This design was run with modified .lib files in place of the original ASAP7 PDK's. Gate delays, capacitances and power were changed (see the excerpt below), so these are not the results of the original ASAP7. The PDK's .lef, .gds and wire RC files are unchanged.

$ cat src/rtl/digit_scan_mux.sv
// -----------------------------------------------------------------------------
// digit_scan_mux
//
// Time-multiplexed seven-segment display scanner. Walks a digit index across
// NUM_DIGITS slots of PRESCALE clocks each, presents the selected digit code,
// its index and a one-hot anode enable on registered outputs. New digit values
// are captured into a pending buffer on load and moved into the display shadow
// only at the frame boundary, so a frame never shows a mix of old and new
// digits.
//
// Optional feature: define DIGIT_SCAN_LZB_EN to enable leading-zero blanking
// (digit i >= 1 blanked when it and every higher shadow digit are zero).
//
// Ports:
//   clk           system clock
//   rst_n         asynchronous active-low reset
//   digits_in     packed digits, digit i at [i*DIGIT_W +: DIGIT_W]
//   digit_en      per-digit enable, 0 blanks that digit (used live)
//   load          capture digits_in
//   digit_out     shadow code of the digit in the current slot
//   digit_sel     index of the digit in the current slot
//   anode         one-hot digit enable, active level set by ANODE_ACTIVE_LOW
//   blank         current slot is blanked
//   frame_done    one-cycle pulse when the scan wraps to digit 0
//   load_pending  a captured value waits for the frame boundary
// -----------------------------------------------------------------------------
module digit_scan_mux #(
  parameter int NUM_DIGITS       = 4,
  parameter int DIGIT_W          = 4,
  parameter int PRESCALE         = 50000,
  parameter bit ANODE_ACTIVE_LOW = 1'b1,
  localparam int SEL_W           = (NUM_DIGITS > 1) ? $clog2(NUM_DIGITS) : 1
) (
  input  logic                          clk,
  input  logic                          rst_n,
  input  logic [NUM_DIGITS*DIGIT_W-1:0] digits_in,
  input  logic [NUM_DIGITS-1:0]         digit_en,
  input  logic                          load,
  output logic [DIGIT_W-1:0]            digit_out,
  output logic [SEL_W-1:0]              digit_sel,
  output logic [NUM_DIGITS-1:0]         anode,
  output logic                          blank,
  output logic                          frame_done,
  output logic                          load_pending
);

  localparam int PCNT_W = (PRESCALE > 1) ? $clog2(PRESCALE) : 1;
  localparam int DATA_W = NUM_DIGITS * DIGIT_W;

  // XOR mask that converts an active-high enable into the pin polarity;
  // it also doubles as the "all digits off" pin pattern.
  localparam logic [NUM_DIGITS-1:0] ANODE_IDLE =
      ANODE_ACTIVE_LOW ? {NUM_DIGITS{1'b1}} : {NUM_DIGITS{1'b0}};

  logic [PCNT_W-1:0]     pcnt_r;
  logic [SEL_W-1:0]      idx_r;
  logic [DATA_W-1:0]     pend_r;
  logic [DATA_W-1:0]     shadow_r;
  logic                  load_pending_r;
  logic                  frame_done_r;
  logic [DIGIT_W-1:0]    digit_out_r;
  logic [SEL_W-1:0]      digit_sel_r;
  logic [NUM_DIGITS-1:0] anode_r;
  logic                  blank_r;

  logic                  tick_s;
  logic                  wrap_s;
  logic [DIGIT_W-1:0]    cur_digit_s;
  logic [NUM_DIGITS-1:0] onehot_s;
  logic [NUM_DIGITS-1:0] lz_s;
  logic                  slot_blank_s;
  logic [NUM_DIGITS-1:0] anode_next_s;

  assign tick_s = (pcnt_r == PCNT_W'(PRESCALE - 1));
  assign wrap_s = tick_s && (idx_r == SEL_W'(NUM_DIGITS - 1));

  // Prescaler: one tick every PRESCALE clocks (constant tick when PRESCALE=1).
  always_ff @(posedge clk or negedge rst_n) begin
    if (!rst_n) begin
      pcnt_r <= {PCNT_W{1'b0}};
    end else if (tick_s) begin
      pcnt_r <= {PCNT_W{1'b0}};
    end else begin
      pcnt_r <= pcnt_r + PCNT_W'(1);
    end
  end

  // Digit index: advances on tick, wraps to 0 after the last digit.
  always_ff @(posedge clk or negedge rst_n) begin
    if (!rst_n) begin
      idx_r        <= {SEL_W{1'b0}};
      frame_done_r <= 1'b0;
    end else begin
      frame_done_r <= wrap_s;
      if (wrap_s) begin
        idx_r <= {SEL_W{1'b0}};
      end else if (tick_s) begin
        idx_r <= idx_r + SEL_W'(1);
      end else begin
        idx_r <= idx_r;
      end
    end
  end

  // Load path: a load on the wrap edge bypasses pend; otherwise the pending
  // value is promoted to the shadow at the next wrap.
  always_ff @(posedge clk or negedge rst_n) begin
    if (!rst_n) begin
      pend_r         <= {DATA_W{1'b0}};
      shadow_r       <= {DATA_W{1'b0}};
      load_pending_r <= 1'b0;
    end else if (wrap_s) begin
      load_pending_r <= 1'b0;
      if (load) begin
        pend_r   <= digits_in;
        shadow_r <= digits_in;
      end else if (load_pending_r) begin
        shadow_r <= pend_r;
      end else begin
        shadow_r <= shadow_r;
      end
    end else if (load) begin
      pend_r         <= digits_in;
      load_pending_r <= 1'b1;
    end else begin
      pend_r         <= pend_r;
      load_pending_r <= load_pending_r;
    end
  end

  // Slot decode: selected shadow digit and one-hot position of idx.
  always_comb begin
    cur_digit_s = {DIGIT_W{1'b0}};
    onehot_s    = {NUM_DIGITS{1'b0}};
    for (int i = 0; i < NUM_DIGITS; i++) begin
      onehot_s[i] = (idx_r == SEL_W'(i));
      cur_digit_s = onehot_s[i] ? shadow_r[i*DIGIT_W +: DIGIT_W] : cur_digit_s;
    end
  end

`ifdef DIGIT_SCAN_LZB_EN
  logic upper_zero_s;

  // Leading-zero mask: scan from the top digit down while digits stay zero.
  always_comb begin
    lz_s         = {NUM_DIGITS{1'b0}};
    upper_zero_s = 1'b1;
    for (int i = NUM_DIGITS - 1; i >= 1; i--) begin
      upper_zero_s = upper_zero_s &&
                     (shadow_r[i*DIGIT_W +: DIGIT_W] == {DIGIT_W{1'b0}});
      lz_s[i]      = upper_zero_s;
    end
  end
`else
  assign lz_s = {NUM_DIGITS{1'b0}};
`endif

  assign slot_blank_s = |(onehot_s & (~digit_en | lz_s));
  assign anode_next_s = (slot_blank_s ? {NUM_DIGITS{1'b0}} : onehot_s) ^ ANODE_IDLE;

  // Output registers: sampled every cycle, one cycle behind idx/shadow.
  always_ff @(posedge clk or negedge rst_n) begin
    if (!rst_n) begin
      digit_out_r <= {DIGIT_W{1'b0}};
      digit_sel_r <= {SEL_W{1'b0}};
      blank_r     <= 1'b1;
      anode_r     <= ANODE_IDLE;
    end else begin
      digit_out_r <= cur_digit_s;
      digit_sel_r <= idx_r;
      blank_r     <= slot_blank_s;
      anode_r     <= anode_next_s;
    end
  end

  assign digit_out    = digit_out_r;
  assign digit_sel    = digit_sel_r;
  assign anode        = anode_r;
  assign blank        = blank_r;
  assign frame_done   = frame_done_r;
  assign load_pending = load_pending_r;

endmodule

$ cat config.mk
export PLATFORM = asap7
export DESIGN_NAME = digit_scan_mux
export DESIGN_NICKNAME = d
export VERILOG_FILES = /design/src/rtl/digit_scan_mux.sv
export SDC_FILE = /design/constraint.sdc
export NUM_CORES = 1
export LEC_CHECK = 0
export BUFFER_PORTS_ARGS = -buffer_cell BUFx2_ASAP7_75t_R
export CAP_MARGIN = 20
export CORE_UTILIZATION = 60
export CORNER = WC
export CTS_BUF_LIST = BUFx4_ASAP7_75t_R
export DETAILED_ROUTE_END_ITERATION = 10
export PLACE_DENSITY = 0.81
export SLEW_MARGIN = 0
export SYNTH_ARGS = -nofsm -noshare
export SYNTH_HDL_FRONTEND = slang
export SYNTH_SLANG_ARGS = --single-unit
export WC_NLDM_LIB_FILES = /design/modified/asap7sc7p5t_AO_RVT_SS_nldm_211120.lib /design/modified/asap7sc7p5t_INVBUF_RVT_SS_nldm_220122.lib /design/modified/asap7sc7p5t_OA_RVT_SS_nldm_211120.lib /design/modified/asap7sc7p5t_SIMPLE_RVT_SS_nldm_211120.lib /design/modified/asap7sc7p5t_SEQ_RVT_SS_nldm_220123.lib
$ cat constraint.sdc
# times in ps, capacitances in fF
create_clock -name clk -period 720 [get_ports clk]
set_clock_uncertainty 10 [all_clocks]
set_input_delay 108 -clock clk [delete_from_list [all_inputs] [get_ports clk]]
set_output_delay 108 -clock clk [all_outputs]
set_load 5 [all_outputs]
$ cat asap7_excerpts/config.mk
# Excerpt of asap7/config.mk
# A value set with ?= is a default, which the design's own settings replace.
export DONT_USE_CELLS          = *x1p*_ASAP7* *xp*_ASAP7*
export DONT_USE_CELLS          += SDF* ICG*
export IO_PLACER_H             ?= M4
export IO_PLACER_V             ?= M5
export PLACE_DENSITY ?= 0.60
export MIN_ROUTING_LAYER       ?= M2
export MIN_CLK_ROUTING_LAYER   ?= M4
export MAX_ROUTING_LAYER       ?= M7
$ cat asap7_excerpts/tech.lef
# Excerpt of asap7/lef/asap7_tech_1x_201209.lef
LAYER M1
  TYPE ROUTING ;
  DIRECTION VERTICAL ;
  PITCH 0.036 ;
  WIDTH 0.018 ;
END M1
LAYER M2
  TYPE ROUTING ;
  DIRECTION HORIZONTAL ;
  WIDTH 0.018 ;
  PITCH 0.045 0.036 ;
END M2
LAYER M3
  TYPE ROUTING ;
  DIRECTION VERTICAL ;
  PITCH 0.036 ;
  WIDTH 0.018 ;
END M3
LAYER M4
  TYPE ROUTING ;
  DIRECTION HORIZONTAL ;
  PITCH 0.048 ;
  WIDTH 0.024 ;
END M4
LAYER M5
  TYPE ROUTING ;
  DIRECTION VERTICAL ;
  PITCH 0.048 ;
  WIDTH 0.024 ;
END M5
LAYER M6
  TYPE ROUTING ;
  DIRECTION HORIZONTAL ;
  PITCH 0.064 ;
  WIDTH 0.032 ;
END M6
LAYER M7
  TYPE ROUTING ;
  DIRECTION VERTICAL ;
  PITCH 0.064 ;
  WIDTH 0.032 ;
  TYPE ROUTING ;
  DIRECTION VERTICAL ;
END M7
# Excerpt of asap7/lef/asap7sc7p5t_28_R_1x_220121a.lef
SITE asap7sc7p5t
  CLASS CORE ;
  SIZE 0.054 BY 0.270 ;
END asap7sc7p5t
$ cat asap7_excerpts/setRC.tcl
# Excerpt of asap7/setRC.tcl
# Resistance in kohm and capacitance in fF, per um of wire. Final timing uses extracted values instead.
set_layer_rc -layer M2 -resistance 4.62311E-02 -capacitance 1.84542E-01
set_layer_rc -layer M3 -resistance 3.63251E-02 -capacitance 1.53955E-01
set_layer_rc -layer M4 -resistance 2.03083E-02 -capacitance 1.89434E-01
set_layer_rc -layer M5 -resistance 1.93005E-02 -capacitance 1.71593E-01
set_layer_rc -layer M6 -resistance 1.18619E-02 -capacitance 1.76146E-01
set_layer_rc -layer M7 -resistance 1.25311E-02 -capacitance 1.47030E-01
set_wire_rc -signal -resistance 3.23151E-02 -capacitance 1.73323E-01
set_wire_rc -clock -resistance 5.13971E-02 -capacitance 1.44549E-01
$ cat asap7_excerpts/modified/cells.lib
/* modified .lib: these are not the original PDK's values */
/* An excerpt, not the whole library; the values are the modified ones that the flow read. Cells:
   for some kinds of gate, the type with the most instances after synthesis of the first run. Some
   cells of the worst setup path after synthesis of the first run are included. Some of that path's
   arcs have their delay table, with only the index points near the path's slews and loads. The
   other tables are samples, cut to their first index points. All files have the units and
   conditions of the first. Other cells, attributes and tables are omitted. */
/* /design/modified/asap7sc7p5t_AO_RVT_SS_nldm_211120.lib (modified) */
library (asap7sc7p5t_AO_RVT_SS_nldm_211120) {
  delay_model : table_lookup;
  capacitive_load_unit (1,ff);
  leakage_power_unit : "1pW";
  time_unit : "1ps";
  voltage_unit : "1V";
  nom_voltage : 0.63;
  lu_table_template (delay_template_7x7_x1) {
    variable_1 : input_net_transition;
    variable_2 : total_output_net_capacitance;
  }
  power_lut_template (power_template_7x7_x1) {
    variable_1 : input_transition_time;
    variable_2 : total_output_net_capacitance;
  }
  cell (AO21x1_ASAP7_75t_R) {
    area : 0.08748;
    leakage_power () {
      value : 829.696;
    }
    pin (Y) {
      direction : output;
      function : "(A1 * A2) + (B)";
      max_capacitance : 46.08;
      timing () {
        related_pin : "A1";
        timing_sense : positive_unate;
        timing_type : combinational;
        cell_rise (delay_template_7x7_x1) {
          index_1 ("5, 10");
          index_2 ("0.72, 1.44");
          values ( \
            "28.21, 34.2128", \
            "29.6536, 35.66" \
          );
        }
      }
      internal_power () {
        related_pin : "B";
        when : "(!A1 * !A2)";
        rise_power (power_template_7x7_x1) {
          index_1 ("5, 10");
          index_2 ("0.72, 1.44");
          values ( \
            "0.0957782, 0.0989202", \
            "0.0930038, 0.0962674" \
          );
        }
      }
    }
    pin (A1) {
      direction : input;
      capacitance : 0.391025;
      rise_capacitance : 0.391025;
      fall_capacitance : 0.385366;
    }
    pin (A2) {
      direction : input;
      capacitance : 0.401472;
      rise_capacitance : 0.401291;
      fall_capacitance : 0.401472;
    }
    pin (B) {
      direction : input;
      capacitance : 0.402147;
      rise_capacitance : 0.399259;
      fall_capacitance : 0.402147;
    }
  }
}
/* /design/modified/asap7sc7p5t_INVBUF_RVT_SS_nldm_220122.lib (modified) */
library (asap7sc7p5t_INVBUF_RVT_SS_nldm_211120) {
  lu_table_template (delay_template_7x7_x1) {
    variable_1 : input_net_transition;
    variable_2 : total_output_net_capacitance;
  }
  power_lut_template (power_template_7x7_x1) {
    variable_1 : input_transition_time;
    variable_2 : total_output_net_capacitance;
  }
  cell (BUFx12f_ASAP7_75t_R) {
    area : 0.26244;
    pin (Y) {
      direction : output;
      function : "A";
      max_capacitance : 368.64;
      timing () {
        related_pin : "A";
        timing_sense : positive_unate;
        timing_type : combinational;
        cell_rise (delay_template_7x7_x1) {
          index_1 ("20, 40, 80");
          index_2 ("5.76, 11.52");
          values ( \
            "43.6564, 50.113", \
            "54.3675, 60.8838", \
            "69.4864, 76.1968" \
          );
        }
      }
    }
    pin (A) {
      direction : input;
      capacitance : 1.6536;
      rise_capacitance : 1.6536;
      fall_capacitance : 1.65286;
    }
  }
  cell (BUFx2_ASAP7_75t_R) {
    area : 0.0729;
    leakage_power () {
      value : 1018.39;
    }
    pin (Y) {
      direction : output;
      function : "A";
      max_capacitance : 92.16;
      internal_power () {
        related_pin : "A";
        rise_power (power_template_7x7_x1) {
          index_1 ("5, 10, 20");
          index_2 ("1.44, 2.88, 5.76");
          values ( \
            "0.223202, 0.233369, 0.241325", \
            "0.220117, 0.229942, 0.237983", \
            "0.213328, 0.221654, 0.230143" \
          );
        }
      }
    }
    pin (A) {
      direction : input;
      capacitance : 0.38494;
      rise_capacitance : 0.38494;
      fall_capacitance : 0.384845;
    }
  }
  cell (BUFx6f_ASAP7_75t_R) {
    area : 0.1458;
    pin (Y) {
      direction : output;
      function : "A";
      max_capacitance : 184.32;
      timing () {
        related_pin : "A";
        timing_sense : positive_unate;
        timing_type : combinational;
        cell_fall (delay_template_7x7_x1) {
          index_1 ("20, 40, 80");
          index_2 ("5.76, 11.52");
          values ( \
            "53.1176, 62.4329", \
            "64.5087, 73.7751", \
            "81.6491, 91.4684" \
          );
        }
      }
    }
    pin (A) {
      direction : input;
      capacitance : 0.850622;
      rise_capacitance : 0.850622;
      fall_capacitance : 0.849695;
    }
  }
  cell (INVx1_ASAP7_75t_R) {
    area : 0.04374;
    leakage_power () {
      value : 410.152;
    }
    pin (Y) {
      direction : output;
      function : "!A";
      max_capacitance : 46.08;
      timing () {
        related_pin : "A";
        timing_sense : negative_unate;
        timing_type : combinational;
        cell_rise (delay_template_7x7_x1) {
          index_1 ("5, 10, 20");
          index_2 ("0.72, 1.44");
          values ( \
            "12.122, 17.8404", \
            "14.2807, 20.0386", \
            "18.5562, 24.4351" \
          );
        }
      }
    }
    pin (A) {
      direction : input;
      capacitance : 0.601917;
      rise_capacitance : 0.601917;
      fall_capacitance : 0.601236;
    }
  }
}
/* /design/modified/asap7sc7p5t_OA_RVT_SS_nldm_211120.lib (modified) */
library (asap7sc7p5t_OA_RVT_SS_nldm_211120) {
  lu_table_template (delay_template_7x7_x1) {
    variable_1 : input_net_transition;
    variable_2 : total_output_net_capacitance;
  }
  cell (OA21x2_ASAP7_75t_R) {
    area : 0.10206;
    leakage_power () {
      value : 1048.19;
    }
    pin (Y) {
      direction : output;
      function : "(A1 * B) + (A2 * B)";
      max_capacitance : 92.16;
      timing () {
        related_pin : "A2";
        timing_sense : positive_unate;
        timing_type : combinational;
        cell_rise (delay_template_7x7_x1) {
          index_1 ("20, 40");
          index_2 ("1.44, 2.88, 5.76");
          values ( \
            "47.1614, 55.0332, 68.8741", \
            "55.8197, 63.6575, 77.4539" \
          );
        }
      }
    }
    pin (A1) {
      direction : input;
      capacitance : 0.415534;
      rise_capacitance : 0.411748;
      fall_capacitance : 0.415534;
    }
    pin (A2) {
      direction : input;
      capacitance : 0.439768;
      rise_capacitance : 0.439768;
      fall_capacitance : 0.439137;
    }
    pin (B) {
      direction : input;
      capacitance : 0.430602;
      rise_capacitance : 0.430602;
      fall_capacitance : 0.425693;
    }
  }
}
/* /design/modified/asap7sc7p5t_SIMPLE_RVT_SS_nldm_211120.lib (modified) */
library (asap7sc7p5t_SIMPLE_RVT_SS_nldm_211120) {
  lu_table_template (delay_template_7x7_x1) {
    variable_1 : input_net_transition;
    variable_2 : total_output_net_capacitance;
  }
  cell (AND3x1_ASAP7_75t_R) {
    area : 0.08748;
    leakage_power () {
      value : 603.12;
    }
    pin (Y) {
      direction : output;
      function : "(A * B * C)";
      max_capacitance : 46.08;
      timing () {
        related_pin : "A";
        timing_sense : positive_unate;
        timing_type : combinational;
        cell_rise (delay_template_7x7_x1) {
          index_1 ("5, 10, 20");
          index_2 ("0.72, 1.44");
          values ( \
            "40.4537, 47.8129", \
            "41.9808, 49.2965", \
            "45.481, 52.8183" \
          );
        }
      }
    }
    pin (A) {
      direction : input;
      capacitance : 0.460881;
      rise_capacitance : 0.459519;
      fall_capacitance : 0.460881;
    }
    pin (B) {
      direction : input;
      capacitance : 0.429352;
      rise_capacitance : 0.429352;
      fall_capacitance : 0.421667;
    }
    pin (C) {
      direction : input;
      capacitance : 0.428688;
      rise_capacitance : 0.428688;
      fall_capacitance : 0.419518;
    }
  }
  cell (NAND2x1_ASAP7_75t_R) {
    area : 0.08748;
    leakage_power () {
      value : 693.532;
    }
    pin (Y) {
      direction : output;
      function : "(!A) + (!B)";
      max_capacitance : 46.08;
      timing () {
        related_pin : "A";
        timing_sense : negative_unate;
        timing_type : combinational;
        cell_rise (delay_template_7x7_x1) {
          index_1 ("5, 10");
          index_2 ("0.72, 1.44, 2.88");
          values ( \
            "16.1529, 21.2748, 31.3027", \
            "17.9272, 23.0931, 33.1626" \
          );
        }
      }
    }
    pin (A) {
      direction : input;
      capacitance : 0.73067;
      rise_capacitance : 0.73067;
      fall_capacitance : 0.705012;
    }
    pin (B) {
      direction : input;
      capacitance : 0.730311;
      rise_capacitance : 0.730238;
      fall_capacitance : 0.730311;
    }
  }
  cell (NOR2x1_ASAP7_75t_R) {
    area : 0.08748;
    leakage_power () {
      value : 1054.97;
    }
    pin (Y) {
      direction : output;
      function : "(!A * !B)";
      max_capacitance : 46.08;
    }
    pin (A) {
      direction : input;
      capacitance : 0.874391;
      rise_capacitance : 0.849176;
      fall_capacitance : 0.874391;
    }
    pin (B) {
      direction : input;
      capacitance : 0.888758;
      rise_capacitance : 0.888758;
      fall_capacitance : 0.887156;
    }
  }
  cell (NOR3x2_ASAP7_75t_R) {
    area : 0.2916;
    pin (Y) {
      direction : output;
      function : "(!A * !B * !C)";
      max_capacitance : 92.16;
      timing () {
        related_pin : "A";
        timing_sense : negative_unate;
        timing_type : combinational;
        cell_rise (delay_template_7x7_x1) {
          index_1 ("20, 40, 80");
          index_2 ("1.44, 2.88, 5.76, 11.52");
          values ( \
            "24.1932, 30.6783, 43.5626, 68.8399", \
            "29.1765, 37.4016, 50.9433, 76.1164", \
            "34.9034, 45.5557, 63.5271, 91.8859" \
          );
        }
      }
    }
    pin (A) {
      direction : input;
      capacitance : 2.3282;
      rise_capacitance : 2.3282;
      fall_capacitance : 2.32096;
    }
    pin (B) {
      direction : input;
      capacitance : 2.26621;
      rise_capacitance : 2.20504;
      fall_capacitance : 2.26621;
    }
    pin (C) {
      direction : input;
      capacitance : 2.0834;
      rise_capacitance : 2.0037;
      fall_capacitance : 2.0834;
    }
  }
  cell (OR4x2_ASAP7_75t_R) {
    area : 0.11664;
    leakage_power () {
      value : 1077.81;
    }
    pin (Y) {
      direction : output;
      function : "(A) + (B) + (C) + (D)";
      max_capacitance : 92.16;
      timing () {
        related_pin : "D";
        timing_sense : positive_unate;
        timing_type : combinational;
        cell_fall (delay_template_7x7_x1) {
          index_1 ("20, 40, 80");
          index_2 ("1.44, 2.88, 5.76");
          values ( \
            "91.1117, 100.206, 114.376", \
            "94.9904, 104.075, 118.252", \
            "102.146, 111.237, 125.342" \
          );
        }
      }
    }
    pin (A) {
      direction : input;
      capacitance : 0.502689;
      rise_capacitance : 0.502689;
      fall_capacitance : 0.50008;
    }
    pin (B) {
      direction : input;
      capacitance : 0.462069;
      rise_capacitance : 0.456824;
      fall_capacitance : 0.462069;
    }
    pin (C) {
      direction : input;
      capacitance : 0.45991;
      rise_capacitance : 0.453725;
      fall_capacitance : 0.45991;
    }
    pin (D) {
      direction : input;
      capacitance : 0.476189;
      rise_capacitance : 0.467685;
      fall_capacitance : 0.476189;
    }
  }
  cell (OR5x1_ASAP7_75t_R) {
    area : 0.11664;
    pin (Y) {
      direction : output;
      function : "(A) + (B) + (C) + (D) + (E)";
      max_capacitance : 46.08;
      timing () {
        related_pin : "E";
        timing_sense : positive_unate;
        timing_type : combinational;
        cell_fall (delay_template_7x7_x1) {
          index_1 ("10, 20, 40");
          index_2 ("0.72, 1.44");
          values ( \
            "89.0345, 97.8309", \
            "91.4046, 100.185", \
            "95.2279, 104.004" \
          );
        }
      }
    }
    pin (A) {
      direction : input;
      capacitance : 0.439583;
      rise_capacitance : 0.439583;
      fall_capacitance : 0.437688;
    }
    pin (B) {
      direction : input;
      capacitance : 0.395612;
      rise_capacitance : 0.389938;
      fall_capacitance : 0.395612;
    }
    pin (C) {
      direction : input;
      capacitance : 0.394207;
      rise_capacitance : 0.386819;
      fall_capacitance : 0.394207;
    }
    pin (D) {
      direction : input;
      capacitance : 0.395371;
      rise_capacitance : 0.38667;
      fall_capacitance : 0.395371;
    }
    pin (E) {
      direction : input;
      capacitance : 0.42922;
      rise_capacitance : 0.419618;
      fall_capacitance : 0.42922;
    }
  }
  cell (TIEHIx1_ASAP7_75t_R) {
    area : 0.04374;
    leakage_power () {
      value : 0.451408;
    }
    pin (H) {
      direction : output;
      function : "1";
    }
  }
  cell (XNOR2x2_ASAP7_75t_R) {
    area : 0.16038;
    leakage_power () {
      value : 2066.37;
    }
    pin (Y) {
      direction : output;
      function : "(A * B) + (!A * !B)";
      max_capacitance : 92.16;
      timing () {
        related_pin : "A";
        timing_sense : positive_unate;
        timing_type : combinational;
        when : "B";
        cell_rise (delay_template_7x7_x1) {
          index_1 ("5, 10, 20");
          index_2 ("1.44, 2.88, 5.76");
          values ( \
            "38.0266, 45.0444, 57.1699", \
            "39.6047, 46.625, 58.7517", \
            "42.7151, 49.7225, 61.853" \
          );
        }
      }
    }
    pin (A) {
      direction : input;
      capacitance : 0.649578;
      rise_capacitance : 0.648991;
      fall_capacitance : 0.649578;
    }
    pin (B) {
      direction : input;
      capacitance : 0.61833;
      rise_capacitance : 0.61833;
      fall_capacitance : 0.557027;
    }
  }
}
/* /design/modified/asap7sc7p5t_SEQ_RVT_SS_nldm_220123.lib (modified) */
library (asap7sc7p5t_SEQ_RVT_SS_nldm_220123) {
  lu_table_template (delay_template_7x7) {
    variable_1 : input_net_transition;
    variable_2 : total_output_net_capacitance;
  }
  power_lut_template (passive_power_template_7x1) {
    variable_1 : input_transition_time;
  }
  cell (DFFASRHQNx1_ASAP7_75t_R) {
    area : 0.37908;
    leakage_power () {
      value : 2923.2;
    }
    pin (QN) {
      direction : output;
      function : "IQN";
      max_capacitance : 46.08;
      timing () {
        related_pin : "CLK";
        timing_sense : non_unate;
        timing_type : rising_edge;
        cell_fall (delay_template_7x7) {
          index_1 ("5, 10, 20");
          index_2 ("2.88, 5.76, 11.52");
          values ( \
            "112.206, 134.4, 169.679", \
            "114.21, 136.389, 171.707", \
            "118.188, 140.376, 175.673" \
          );
        }
      }
    }
    pin (CLK) {
      direction : input;
      capacitance : 0.447001;
      rise_capacitance : 0.447001;
      fall_capacitance : 0.446398;
      internal_power () {
        when : "(!D * !RESETN * !SETN * !QN)";
        rise_power (passive_power_template_7x1) {
          index_1 ("5, 10");
          values ( \
            "0.275948, 0.273905" \
          );
        }
      }
    }
    pin (D) {
      direction : input;
      capacitance : 0.543645;
      rise_capacitance : 0.543645;
      fall_capacitance : 0.537344;
    }
    pin (RESETN) {
      direction : input;
      capacitance : 0.725146;
      rise_capacitance : 0.725146;
      fall_capacitance : 0.722098;
    }
    pin (SETN) {
      direction : input;
      capacitance : 1.0572;
      rise_capacitance : 1.0572;
      fall_capacitance : 1.05668;
    }
    ff (IQN,IQNN) {
      clear : "!SETN";
      clocked_on : "CLK";
      next_state : "!D";
      preset : "!RESETN";
    }
  }
}
Results with the modified .lib:
# [The excerpt's cells in the synthesized netlist of the first run]
[synth_cell_usage] lib_cell="DFFASRHQNx1" n=63 total_area_um2=23.882
[synth_cell_usage] lib_cell="INVx1" n=42 total_area_um2=1.837
[synth_cell_usage] lib_cell="AO21x1" n=27 total_area_um2=2.362
[synth_cell_usage] lib_cell="BUFx2" n=26 total_area_um2=1.895
[synth_cell_usage] lib_cell="NOR2x1" n=21 total_area_um2=1.837
[synth_cell_usage] lib_cell="OA21x2" n=16 total_area_um2=1.633
[synth_cell_usage] lib_cell="NAND2x1" n=12 total_area_um2=1.050
[synth_cell_usage] lib_cell="BUFx6f" n=10 total_area_um2=1.458
[synth_cell_usage] lib_cell="OR4x2" n=9 total_area_um2=1.050
[synth_cell_usage] lib_cell="XNOR2x2" n=7 total_area_um2=1.123
[synth_cell_usage] lib_cell="AND3x1" n=6 total_area_um2=0.525
[synth_cell_usage] lib_cell="OR5x1" n=5 total_area_um2=0.583
[synth_cell_usage] lib_cell="BUFx12f" n=2 total_area_um2=0.525
[synth_cell_usage] lib_cell="NOR3x2" n=1 total_area_um2=0.292
[synth_cell_usage] lib_cell="TIEHIx1" n=1 total_area_um2=0.044
[synth_cell_usage] lib_cell="types not in the excerpt (16)" n=57 total_area_um2=6.430
[synth_cell_usage] lib_cell="total" n=305 total_area_um2=46.525

# [Slew, load and delay along the worst setup path after synthesis of the first run]
# No wires, ideal clock.
[synth_path_start] kind="flip-flop to flip-flop" launch_clk_at_ps=0.0
[synth_path_arcs] lib_cell="DFFASRHQNx1" pins="CLK->QN" edges="rise->fall" input_transition_ps=0.0 fanout=6 output_load_fF=3.26 arc_delay_ps=113.1 out_arrival_ps=113.1
[synth_path_arcs] lib_cell="OR4x2" pins="D->Y" edges="fall->fall" input_transition_ps=68.7 fanout=3 output_load_fF=1.59 arc_delay_ps=101.1 out_arrival_ps=214.2
[synth_path_arcs] lib_cell="OR5x1" pins="E->Y" edges="fall->fall" input_transition_ps=35.8 fanout=1 output_load_fF=0.85 arc_delay_ps=96.0 out_arrival_ps=310.2
[synth_path_arcs] lib_cell="BUFx6f" pins="A->Y" edges="fall->fall" input_transition_ps=34.5 fanout=10 output_load_fF=7.67 arc_delay_ps=64.4 out_arrival_ps=374.6
[synth_path_arcs] lib_cell="NOR3x2" pins="A->Y" edges="fall->rise" input_transition_ps=33.9 fanout=7 output_load_fF=4.29 arc_delay_ps=41.9 out_arrival_ps=416.5
[synth_path_arcs] lib_cell="BUFx12f" pins="A->Y" edges="rise->rise" input_transition_ps=62.2 fanout=10 output_load_fF=4.86 arc_delay_ps=61.7 out_arrival_ps=478.3
[synth_path_arcs] lib_cell="OA21x2" pins="A2->Y" edges="rise->rise" input_transition_ps=24.6 fanout=1 output_load_fF=0.85 arc_delay_ps=45.9 out_arrival_ps=524.2
[synth_path_arcs] lib_cell="BUFx6f" pins="A->Y" edges="rise->rise" input_transition_ps=21.1 fanout=1 output_load_fF=0.54 arc_delay_ps=38.6 out_arrival_ps=562.8
[synth_capture] arrival_time_ps=562.8 required_time_ps=673.2 setup_slack_ps=110.4

Results with the modified .lib:
==> results of run 1 <==
-- timing repair --
item | CTS | global route
setup buffers | 0 | 0
hold buffers | 17 | 1
hold endpoints to repair | 35 | 1
endpoints found under the setup margin | 0 | 0
-- routing by layer --
layer	vias to the layer above	GRT usage	share of wire
M4	32	0.02602	0.12
M7	-	0	0
M1	1055	-	-
M3	189	0.1670	0.51
M2	1534	0.1837	0.33
M6	0	0	0
M5	0	0.03667	0.043
-- state kept, by name, summed over array words and instances, names as in the netlist --
register      flops
digit_sel         2
blank             1
digit_out         4
anode             4
pend_r           16
frame_done        1
load_pending      1
pcnt_r           16
shadow_r         16
idx_r             2
-- metrics by stage --
step,area [µm²],instances,hold slack [ps],utilization,worst slack (ps)
floorplan,49.24,367,51.73,-,110.4
CTS,51.80,451,3.315,0.6854,64.97
detailed placement,49.25,420,105.5,0.6516,73.01
global placement,49.25,420,104.0,0.6516,79.35
global route,51.88,452,7.862,0.6863,46.85
finish,51.88,452,17.43,0.6863,64.43
-- layout by cell type, fill, tap and decap left out, types with 6 or more instances in the layout --
cell                     count
NOR2x1_ASAP7_75t_R          21
AND3x1_ASAP7_75t_R           6
DFFASRHQNx1_ASAP7_75t_R     63
OR4x1_ASAP7_75t_R            8
INVx1_ASAP7_75t_R           42
AO21x1_ASAP7_75t_R          27
TIEHIx1_ASAP7_75t_R         63
OA21x2_ASAP7_75t_R          16
BUFx4_ASAP7_75t_R           11
XNOR2x2_ASAP7_75t_R          7
BUFx2_ASAP7_75t_R           52
BUFx6f_ASAP7_75t_R           6
NAND2x1_ASAP7_75t_R         12
OR4x2_ASAP7_75t_R            9
-- worst max-delay path by stage --
stage,start,end,slack [ps],depth (start not counted)
final,pcnt_r[1]$_DFF_PN0_,idx_r[1]$_DFFE_PN0P_,64,5
after global routing,pcnt_r[1]$_DFF_PN0_,idx_r[1]$_DFFE_PN0P_,47,5
after CTS,pcnt_r[1]$_DFF_PN0_,idx_r[1]$_DFFE_PN0P_,65,5
after detailed placement,pcnt_r[1]$_DFF_PN0_,idx_r[1]$_DFFE_PN0P_,73,5
after global placement,pcnt_r[1]$_DFF_PN0_,idx_r[1]$_DFFE_PN0P_,79,5
after floorplan,pcnt_r[0]$_DFF_PN0_,shadow_r[12]$_DFFE_PN0P_,110,7
-- cell type report --
class,instances,share of cell area
Sequential cell,63,0.4604
Clock buffer,10,0.01967
Inverter,42,0.03541
Tie cell,63,0.05312
Tap cell,64,0.03598
Multi-Input combinational cell,147,0.2979
Clock inverter,4,0.005621
Timing Repair Buffer,59,0.09191
-- synth_stat cells, types with 2 or more instances --
master                   instances  area (µm²)
OR3x1_ASAP7_75t_R                5      0.4374
DFFASRHQNx1_ASAP7_75t_R         63       23.88
AND2x2_ASAP7_75t_R               4      0.3499
OR5x2_ASAP7_75t_R                2      0.2624
OR2x2_ASAP7_75t_R                5      0.4374
OR4x2_ASAP7_75t_R                9       1.050
BUFx4f_ASAP7_75t_R               7      0.8165
OAI21x1_ASAP7_75t_R              3      0.3499
NOR2x1_ASAP7_75t_R              21       1.837
OA21x2_ASAP7_75t_R              16       1.633
BUFx12f_ASAP7_75t_R              2      0.5249
INVx1_ASAP7_75t_R               42       1.837
AND3x1_ASAP7_75t_R               6      0.5249
BUFx2_ASAP7_75t_R               26       1.895
BUFx3_ASAP7_75t_R                7      0.6124
XOR2x2_ASAP7_75t_R               2      0.3208
BUFx6f_ASAP7_75t_R              10       1.458
OA211x2_ASAP7_75t_R              5      0.5832
NAND2x1_ASAP7_75t_R             12       1.050
OR5x1_ASAP7_75t_R                5      0.5832
XNOR2x2_ASAP7_75t_R              7       1.123
AOI21x1_ASAP7_75t_R              3      0.3499
AO21x1_ASAP7_75t_R              27       2.362
OR4x1_ASAP7_75t_R                8      0.8165
OA31x2_ASAP7_75t_R               2      0.4374
-- kinds of logic after synthesis --
| logic type | synth area share |
|---|---|
| AO/OA/AOI/OAI | 0.1310 |
| XOR/XNOR | 0.03102 |
| buffers and inverters | 0.1536 |
| flip-flops | 0.5133 |
| other | 0.0009401 |
| AND/OR/NAND/NOR | 0.1702 |
-- power breakdown --
part           switching, mW  total [mW]  internal (mW)  leakage [nW]
sequential           0.00149      0.0846         0.0830           110
combinational        0.00873      0.0194         0.0105           173
clock                 0.0276      0.0620         0.0344          11.4
-- worst min-delay path, delay by kind of cell --
family        cells  cell delay [ps]
buf+inv           2               48
simple gates      1               55
==> results.rst, run 1 <==
.. list-table::
   :header-rows: 1

   * - Metric
     - Value
   * - Antenna Diode Count
     - 0
   * - Fraction of layout instances using a drive strength above 1
     - 0.3299
   * - Area taken by multi-input logic gates
     - between 15 and 20 µm²
   * - Classification of the worst setup path
     - flip-flop to flip-flop
   * - Number of I/O pins
     - 36
   * - Share of flip-flops with an asynchronous set or reset after synthesis
     - 1.000
   * - YS warnings
     - 1
   * - Bufs and invs on worst path
     - 1
   * - Reg-to-Reg Start
     - pcnt_r[1]$_DFF_PN0_
   * - Vert. Die Dim
     - approximately 11 µm
   * - FF-to-FF setup slack
     - roughly 64 ps
   * - Num CTS Buffers
     - 9
   * - Clock insertion delay at the later pin of the skew report
     - 152 ps
   * - Number of different library cells in the post-synthesis netlist
     - 31
   * - Clock tree from TritonCTS
     - built
   * - Initial DRT Pass Iterations
     - 4
   * - ANT nets after route
     - 0
   * - Std-Cell Rows
     - 32
   * - Total of buffers placed on input and output ports
     - 35
   * - Wire length on M2
     - 238 µm
   * - CP Data Arrival Time
     - approximately 770 ps
   * - Total half-perimeter wirelength after legalization and detailed placement
     - 511.9 µm
   * - Sink Count
     - 63
   * - Bufs on Longest Clock Path
     - 2
   * - Cell with the largest stage delay on the worst path
     - OR5x1_ASAP7_75t_R
   * - Final layout net count
     - around 400
   * - Critical path peak fanout
     - 12
   * - M4 layer wire length in the routed design
     - approximately 85 µm
   * - Reg area
     - roughly 24 µm²
   * - Part of the cycle the worst path needs
     - 0.9105
   * - Via count of the routed design
     - between 2,000 and 3,000
   * - Start point of the worst hold path
     - digit_en[3]
   * - Fill cells
     - a little over 400
   * - Global-route wire length before repair
     - approximately 1.2 mm
   * - Die Area
     - between 100 and 150 µm²
   * - Total of cells resized after clock tree synthesis
     - 0
   * - Clock edge transition at the registers on the reported setup and hold paths
     - 53 ps
   * - Reg-to-Reg End
     - idx_r[1]$_DFFE_PN0P_
   * - Signed area change from the synthesized netlist to the final layout
     - 11.50%
   * - Core outline area
     - approximately 76 µm²
   * - Maximum number of pins on one net before global-route repair
     - 40
   * - Worst slew margin
     - 0.1463
   * - Clk Tree Root Cell
     - BUFx4_ASAP7_75t_R
   * - Kind of end point of the critical path
     - flip-flop
   * - Share of the yosys chip area belonging to registers
     - 0.5133
   * - Worst reg-to-reg path cell count
     - 5
   * - Final routed wire length divided by cell count
     - between 1.5 and 2 µm
   * - Fmax
     - between 1500 and 2000 MHz
   * - Starting DRC count in detailed routing
     - 84
   * - Final Routed Wirelength
     - just over 700 µm
   * - Crit path largest cell delay
     - 167 ps
   * - Run status
     - complete, no violations
   * - Final setup TNS
     - 0 ps
   * - Hold Crit Depth
     - 3
   * - Peak VDD IR
     - approximately 1000 µV
   * - RSZ-0062 raised after global routing
     - no
   * - Cells along the critical path
     - OR4x2 > OR5x1 > BUFx6f > OR3x1 > XNOR2x2
   * - Class of the tightest hold or removal check
     - input port to flip-flop
   * - Startpoint type of the worst setup path
     - flip-flop
   * - Number of design rule violations left after detail routing
     - 0
   * - Horizontal die dimension
     - between 10 and 15 µm
   * - Post-synth top flop
     - DFFASRHQNx1_ASAP7_75t_R
   * - Time the final worst path needs with I/O delays and setup
     - roughly 660 ps
   * - Mean number of vias per cell
     - between 6 and 7
   * - Required @ worst endpoint
     - approximately 830 ps
   * - Synth Cell Area
     - 46.53 µm²
   * - Fin. max-slew vios
     - 0
   * - Number of H-tree branching levels
     - 3
   * - Power density cells
     - 3201 nW/µm²
   * - Global route total overflow
     - 0
   * - Last weighted congestion value of the routability-driven placer
     - approximately 0.55
   * - Vias in the first global route
     - between 2,000 and 3,000
   * - Worst-Margin Slew
     - 273.2 ps
   * - Final setup violation count
     - 0
   * - Number of synthesized register bits
     - 63
   * - Count of mapped cells out of synthesis
     - 305
   * - Pleak
     - 294.7 nW
   * - Global router's overall resource usage
     - 0.08388
   * - Power, Total
     - between 150 and 200 µW
   * - Category of cells accounting for the largest share of critical-path delay
     - simple AND/OR/NAND/NOR gates
   * - M3 Wirelength
     - 367 µm
   * - Starting utilization of the core area
     - 0.6155
   * - Count of endpoints failing hold in the final timing report
     - 0
   * - End point of the most critical hold path
     - anode[3]$_DFF_PN1_
   * - Post-synthesis average cell area
     - roughly 0.15 µm²
   * - Count of max-cap constraint violations
     - 0
Power figures use the tool's default switching activity.
==> inputs of run 2 (changes only) <==
--- a/config.mk
+++ b/config.mk
@@ -7,11 +7,11 @@
 export LEC_CHECK = 0
 export BUFFER_PORTS_ARGS = -buffer_cell BUFx2_ASAP7_75t_R
 export CAP_MARGIN = 20
-export CORE_UTILIZATION = 60
+export CORE_UTILIZATION = 55
 export CORNER = WC
 export CTS_BUF_LIST = BUFx4_ASAP7_75t_R
 export DETAILED_ROUTE_END_ITERATION = 10
-export PLACE_DENSITY = 0.81
+export PLACE_DENSITY = 0.76
 export SLEW_MARGIN = 0
 export SYNTH_ARGS = -nofsm -noshare
 export SYNTH_HDL_FRONTEND = slang
Results with the modified .lib:
==> results.rst, run 2 (synthesized netlist as in run 1, its figures left out) <==
.. list-table::
   :header-rows: 1

   * - Metric
     - Value
   * - Global router's overall resource usage
     - 0.07650
   * - M4 Usage GRT
     - 0.02078
   * - Maximum number of pins on one net before global-route repair
     - 35
   * - GRT busiest layer
     - M2
   * - Part of the cycle the worst path needs
     - 0.9113
   * - Horizontal die dimension
     - roughly 11 µm
   * - Clock edge transition at the registers on the reported setup and hold paths
     - ~50 ps
   * - Total half-perimeter wirelength after legalization and detailed placement
     - just over 500 µm
   * - Count of endpoints failing hold in the final timing report
     - 0
   * - Number of design rule violations left after detail routing
     - 0
   * - Final Routed Wirelength
     - 733 µm
   * - Cell area after placement
     - ~49 µm²
   * - ANT nets after route
     - 0
   * - Required @ worst endpoint
     - approximately 840 ps
   * - Kind of end point of the critical path
     - flip-flop
   * - RSZ-0062 raised after global routing
     - no
   * - Vias in the first global route
     - 2,691
   * - Core outline area
     - ~81 µm²
   * - Via count of the routed design
     - 2,851
   * - Setup bufs post-CTS
     - 0
   * - Highest-count cells in the layout ignoring fill and taps
     - DFFASRHQNx1_ASAP7_75t_R, TIEHIx1_ASAP7_75t_R, BUFx2_ASAP7_75t_R
   * - Worst-Margin Slew
     - roughly 230 ps
   * - Die Area
     - around 130 µm²
   * - Starting DRC count in detailed routing
     - 82
   * - Vert. Die Dim
     - roughly 11 µm
   * - Std-Cell Rows
     - 33
   * - Num CTS Buffers
     - 9
   * - Fill cells
     - between 400 and 500
   * - M2 Usage GRT
     - 0.1628
   * - Clock tree from TritonCTS
     - built
   * - Global routing M3 resource utilization
     - 0.1549
   * - Total of cells resized after clock tree synthesis
     - 0
   * - Antenna Diode Count
     - 0
   * - Bufs on Longest Clock Path
     - 2
   * - Biggest registers after layout
     - pcnt_r: 16 flops, pend_r: 16 flops, shadow_r: 16 flops
   * - Critical path peak fanout
     - 12
   * - Run status
     - complete, no violations
   * - Sink Count
     - 63
   * - Signed area change from the synthesized netlist to the final layout
     - 12.32%
   * - Final non-filler cell area
     - between 50 and 60 µm²
   * - Count of max-cap constraint violations
     - 0
   * - Number of I/O pins
     - 36
   * - Peak VDD IR
     - a little over 1000 µV
   * - Class of the tightest hold or removal check
     - input port to flip-flop
   * - Initial DRT Pass Iterations
     - 4
   * - Fraction of layout instances using a drive strength above 1
     - 0.3350
   * - Fin. max-slew vios
     - 0
   * - Final setup violation count
     - 0
   * - Global-route wire length before repair
     - between 1 and 1.5 mm
   * - Quantity of hold-fixing buffers added after cts
     - 17
   * - Worst slew margin
     - 0.2695
   * - Final routed wire length divided by cell count
     - roughly 1.6 µm
   * - Clk Tree Root Cell
     - BUFx4_ASAP7_75t_R
   * - Last weighted congestion value of the routability-driven placer
     - around 0.54
   * - Power density cells
     - approximately 3300 nW/µm²
   * - Clock insertion delay at the later pin of the skew report
     - approximately 150 ps
   * - Startpoint type of the worst setup path
     - flip-flop
   * - Starting utilization of the core area
     - 0.5722
   * - Power, Total
     - between 150 and 200 µW
   * - Time the final worst path needs with I/O delays and setup
     - 656.1 ps
   * - Number of H-tree branching levels
     - 3
   * - Global route total overflow
     - 0
   * - Mean number of vias per cell
     - around 6.2
   * - Final layout net count
     - 409
   * - Fmax
     - 1524 MHz
   * - CP Data Arrival Time
     - 771 ps
   * - Pleak
     - around 300 nW
   * - Final setup TNS
     - 0 ps
   * - Total of buffers placed on input and output ports
     - 35
   * - Classification of the worst setup path
     - flip-flop to flip-flop
## run 2: cell count changes in the layout (fill, tap and decap cells not counted)
cell	delta
INVx2_ASAP7_75t_R	+1
INVx3_ASAP7_75t_R	-1
INVx4_ASAP7_75t_R	+1
BUFx6f_ASAP7_75t_R	+1
INVx5_ASAP7_75t_R	-1
BUFx4_ASAP7_75t_R	+2
## run 2: area by class of cell
| class | instances | area, µm² | share of cell area |
|---|---|---|---|
| clock buffers | 12 | 1.225 | 0.02344 |
| clock inverters | 4 | 0.2624 | 0.005022 |
| inverters | 42 | 1.837 | 0.03516 |
| multi-input cells | 147 | 15.45 | 0.2958 |
| flip-flops and latches | 63 | 23.88 | 0.4570 |
| well taps | 66 | 1.925 | 0.03683 |
| tie cells | 63 | 2.756 | 0.05273 |
| repair buffers | 60 | 4.913 | 0.09403 |
## run 2: through the flow
| step | hold WS [ps] | std cells | utilization | worst slack [ps] |
|---|---|---|---|---|
| 6_report | 15.78 | 457 | 0.6426 | 63.88 |
| 5_1_grt | 9.543 | 457 | 0.6426 | 43.87 |
| 4_1_cts | 3.456 | 456 | 0.6417 | 63.05 |
| 3_5_place_dp | 104.1 | 423 | 0.6082 | 73.25 |
| 3_3_place_gp | 103.8 | 423 | 0.6082 | 78.73 |
| 2_1_floorplan | 51.73 | 367 | - | 110.4 |
## run 2: worst max-delay path, cell delays in order, from the launching register on
cell and delay [ps]:
DFFASRHQNx1_ASAP7_75t_R 131, OR4x2_ASAP7_75t_R 103, OR5x1_ASAP7_75t_R 167, BUFx6f_ASAP7_75t_R 101, OR3x1_ASAP7_75t_R 60, XNOR2x2_ASAP7_75t_R 54
## run 2: final timing paths
| path | start | end | slack (ps) | cells after the start |
|---|---|---|---|---|
| setup / recovery | pcnt_r[1]$_DFF_PN0_ | idx_r[1]$_DFFE_PN0P_ | 64 | 5 |
| hold / removal | digit_en[3] | anode[3]$_DFF_PN1_ | 16 | 3 |
| setup reg to reg | pcnt_r[1]$_DFF_PN0_ | idx_r[1]$_DFFE_PN0P_ | 64 | 5 |
| hold reg to reg | pend_r[0]$_DFFE_PN0P_ | shadow_r[0]$_DFFE_PN0P_ | 98 | 2 |
| max in group asynchronous | rst_n | anode[1]$_DFF_PN1_ | 455 | 3 |
| min in group asynchronous | rst_n | pend_r[14]$_DFFE_PN0P_ | 33 | 2 |
## run 2: report_power, final
| part | switching (mW) | total (mW) | internal, mW |
|---|---|---|---|
| clock | 0.0280 | 0.0681 | 0.0401 |
| sequential | 0.00145 | 0.0846 | 0.0830 |
| combinational | 0.00879 | 0.0197 | 0.0108 |
## run 2: per-layer routing
| layer | wire length [µm] | part of all wire |
|---|---|---|
| M2 | 258 | 0.35 |
| M6 | 0 | 0 |
| M5 | 33 | 0.045 |
| M7 | 0 | 0 |
| M4 | 69 | 0.094 |
| M3 | 371 | 0.51 |
==> inputs of run 3 (changes only) <==
--- a/config.mk
+++ b/config.mk
@@ -12,6 +12,7 @@
 export CTS_BUF_LIST = BUFx4_ASAP7_75t_R
 export DETAILED_ROUTE_END_ITERATION = 10
 export PLACE_DENSITY = 0.76
+export RECOVER_POWER = 25
 export SLEW_MARGIN = 0
 export SYNTH_ARGS = -nofsm -noshare
 export SYNTH_HDL_FRONTEND = slang
Results with the modified .lib:
==> results.rst, run 3 (synthesized netlist as in run 1, its figures left out) <==
.. list-table::
   :header-rows: 1

   * - Metric
     - Value
   * - Run status
     - finished with violations
   * - Violations in the final reports
     - max-slew violations
   * - Maximum number of pins on one net before global-route repair
     - 35
   * - M3 Wirelength
     - around 370 µm
   * - Clk Tree Root Cell
     - BUFx4_ASAP7_75t_R
   * - Final layout net count
     - ~400
   * - Classification of the worst setup path
     - flip-flop to flip-flop
   * - Global router's overall resource usage
     - 0.07650
   * - Worst slew margin
     - -0.2198
   * - Via count of the routed design
     - 2,856
   * - Place WS
     - about 73 ps
   * - Biggest registers after layout
     - pcnt_r: 16 flops, pend_r: 16 flops, shadow_r: 16 flops
   * - Global route total overflow
     - 0
   * - Num CTS Buffers
     - 9
   * - Part of the cycle the worst path needs
     - 0.9110
   * - Cell area after placement
     - slightly below 50 µm²
   * - Wire length on M2
     - 258 µm
   * - Crit path largest cell delay
     - around 170 ps
   * - Core outline area
     - approximately 81 µm²
   * - Total of buffers placed on input and output ports
     - 35
   * - Final routed wire length divided by cell count
     - roughly 1.6 µm
   * - Fin. max-slew vios
     - 35
   * - Starting utilization of the core area
     - 0.5722
   * - Class of the tightest hold or removal check
     - input port to flip-flop
   * - Setup bufs post-CTS
     - 0
   * - Final setup TNS
     - 0 ps
   * - Category of cells accounting for the largest share of critical-path delay
     - simple AND/OR/NAND/NOR gates
   * - M4 layer wire length in the routed design
     - around 70 µm
   * - Startpoint type of the worst setup path
     - flip-flop
   * - Number of I/O pins
     - 36
   * - Global-route wire length before repair
     - ~1.2 mm
   * - Cell with the largest stage delay on the worst path
     - OR5x1_ASAP7_75t_R
   * - Vert. Die Dim
     - 11.20 µm
   * - Bufs and invs on worst path
     - 1
   * - ANT nets after route
     - 0
   * - Power density cells
     - 3308 nW/µm²
   * - Clock edge transition at the registers on the reported setup and hold paths
     - 51 ps
   * - Required @ worst endpoint
     - ~840 ps
   * - Horizontal die dimension
     - 11.20 µm
   * - Cells along the critical path
     - OR4x2 > OR5x1 > BUFx6f > OR3x1 > XNOR2x2
   * - Worst-Margin Slew
     - a little under 400 ps
   * - Cell Count, Final, Fillers Out
     - 457
   * - Count of max-cap constraint violations
     - 0
   * - Final non-filler cell area
     - approximately 52 µm²
   * - Die Area
     - 125.4 µm²
   * - Number of design rule violations left after detail routing
     - 0
   * - Bufs on Longest Clock Path
     - 2
   * - Cell count after placement
     - ~420
   * - Sink Count
     - 63
   * - Fmax
     - roughly 1500 MHz
   * - Peak VDD IR
     - 1032 µV
   * - Fin worst setup slack
     - ~64 ps
   * - Signed area change from the synthesized netlist to the final layout
     - 12.10%
   * - Total half-perimeter wirelength after legalization and detailed placement
     - between 500 and 600 µm
   * - Clock tree from TritonCTS
     - built
   * - CP Data Arrival Time
     - ~770 ps
   * - Final Routed Wirelength
     - 734 µm
   * - Total of cells resized after clock tree synthesis
     - 0
   * - Critical path peak fanout
     - 12
   * - Clock insertion delay at the later pin of the skew report
     - about 150 ps
   * - Highest-count cells in the layout ignoring fill and taps
     - DFFASRHQNx1_ASAP7_75t_R, TIEHIx1_ASAP7_75t_R, BUFx2_ASAP7_75t_R
   * - Starting DRC count in detailed routing
     - between 80 and 90
   * - Initial DRT Pass Iterations
     - 4
   * - Final setup violation count
     - 0
   * - Last weighted congestion value of the routability-driven placer
     - approximately 0.54
   * - Quantity of hold-fixing buffers added after cts
     - 17
   * - Time the final worst path needs with I/O delays and setup
     - 655.9 ps
   * - Count of endpoints failing hold in the final timing report
     - 0
   * - Vias in the first global route
     - between 2,000 and 3,000
   * - Mean number of vias per cell
     - about 6.2
   * - RSZ-0062 raised after global routing
     - no
   * - Std-Cell Rows
     - 33
   * - Antenna Diode Count
     - 0
   * - Pleak
     - slightly below 300 nW
   * - Kind of end point of the critical path
     - flip-flop
   * - Fraction of layout instances using a drive strength above 1
     - 0.3350
   * - Number of H-tree branching levels
     - 3
==> run 3: area by class of cell <==
cell class	instances	area [µm²]
well taps	66	1.925
multi-input cells	147	15.45
clock buffers	12	1.225
inverters	42	1.837
clock inverters	4	0.2624
fillers	417	29.16
flip-flops and latches	63	23.88
tie cells	63	2.756
repair buffers	60	4.811
==> run 3: final timing paths <==
kind	cells after the start	start	slack [ps]	endpoint
max	5	pcnt_r[1]$_DFF_PN0_	64	idx_r[1]$_DFFE_PN0P_
min	3	digit_en[3]	16	anode[3]$_DFF_PN1_
max reg2reg	5	pcnt_r[1]$_DFF_PN0_	64	idx_r[1]$_DFFE_PN0P_
min reg2reg	2	pend_r[0]$_DFFE_PN0P_	98	shadow_r[0]$_DFFE_PN0P_
max in group asynchronous	3	rst_n	356	anode[1]$_DFF_PN1_
min in group asynchronous	2	rst_n	72	pend_r[14]$_DFFE_PN0P_
==> run 3: worst register-to-register path: stages, from the launching register on <==
cell	delay [ps]
DFFASRHQNx1_ASAP7_75t_R	131
OR4x2_ASAP7_75t_R	103
OR5x1_ASAP7_75t_R	167
BUFx6f_ASAP7_75t_R	103
OR3x1_ASAP7_75t_R	60
XNOR2x2_ASAP7_75t_R	54
==> run 3: per-stage QoR <==
stage,power [mW],util,hold WS [ps]
after floorplan,0.1053,-,51.73
after global placement,0.1047,0.6082,103.8
after detailed placement,0.1049,0.6082,104.1
after CTS,0.1726,0.6417,3.456
after global routing,0.1768,0.6414,9.543
final,0.1725,0.6414,15.78
==> run 3: report_power, final <==
part           switching [mW]  total (mW)  leakage, nW  internal [mW]
registers             0.00145      0.0846          110         0.0831
clock network          0.0280      0.0681         12.7         0.0401
logic                 0.00879      0.0197          172         0.0108
total                  0.0383       0.173          295          0.134
==> run 3: routing by layer <==
layer,track usage,vias to the layer above,part of all wire
M6,0,0,0
M4,0.02078,37,0.094
M7,0,-,0
M2,0.1628,1568,0.35
M3,0.1549,192,0.51
M5,0.03776,0,0.045
M1,-,1059,-
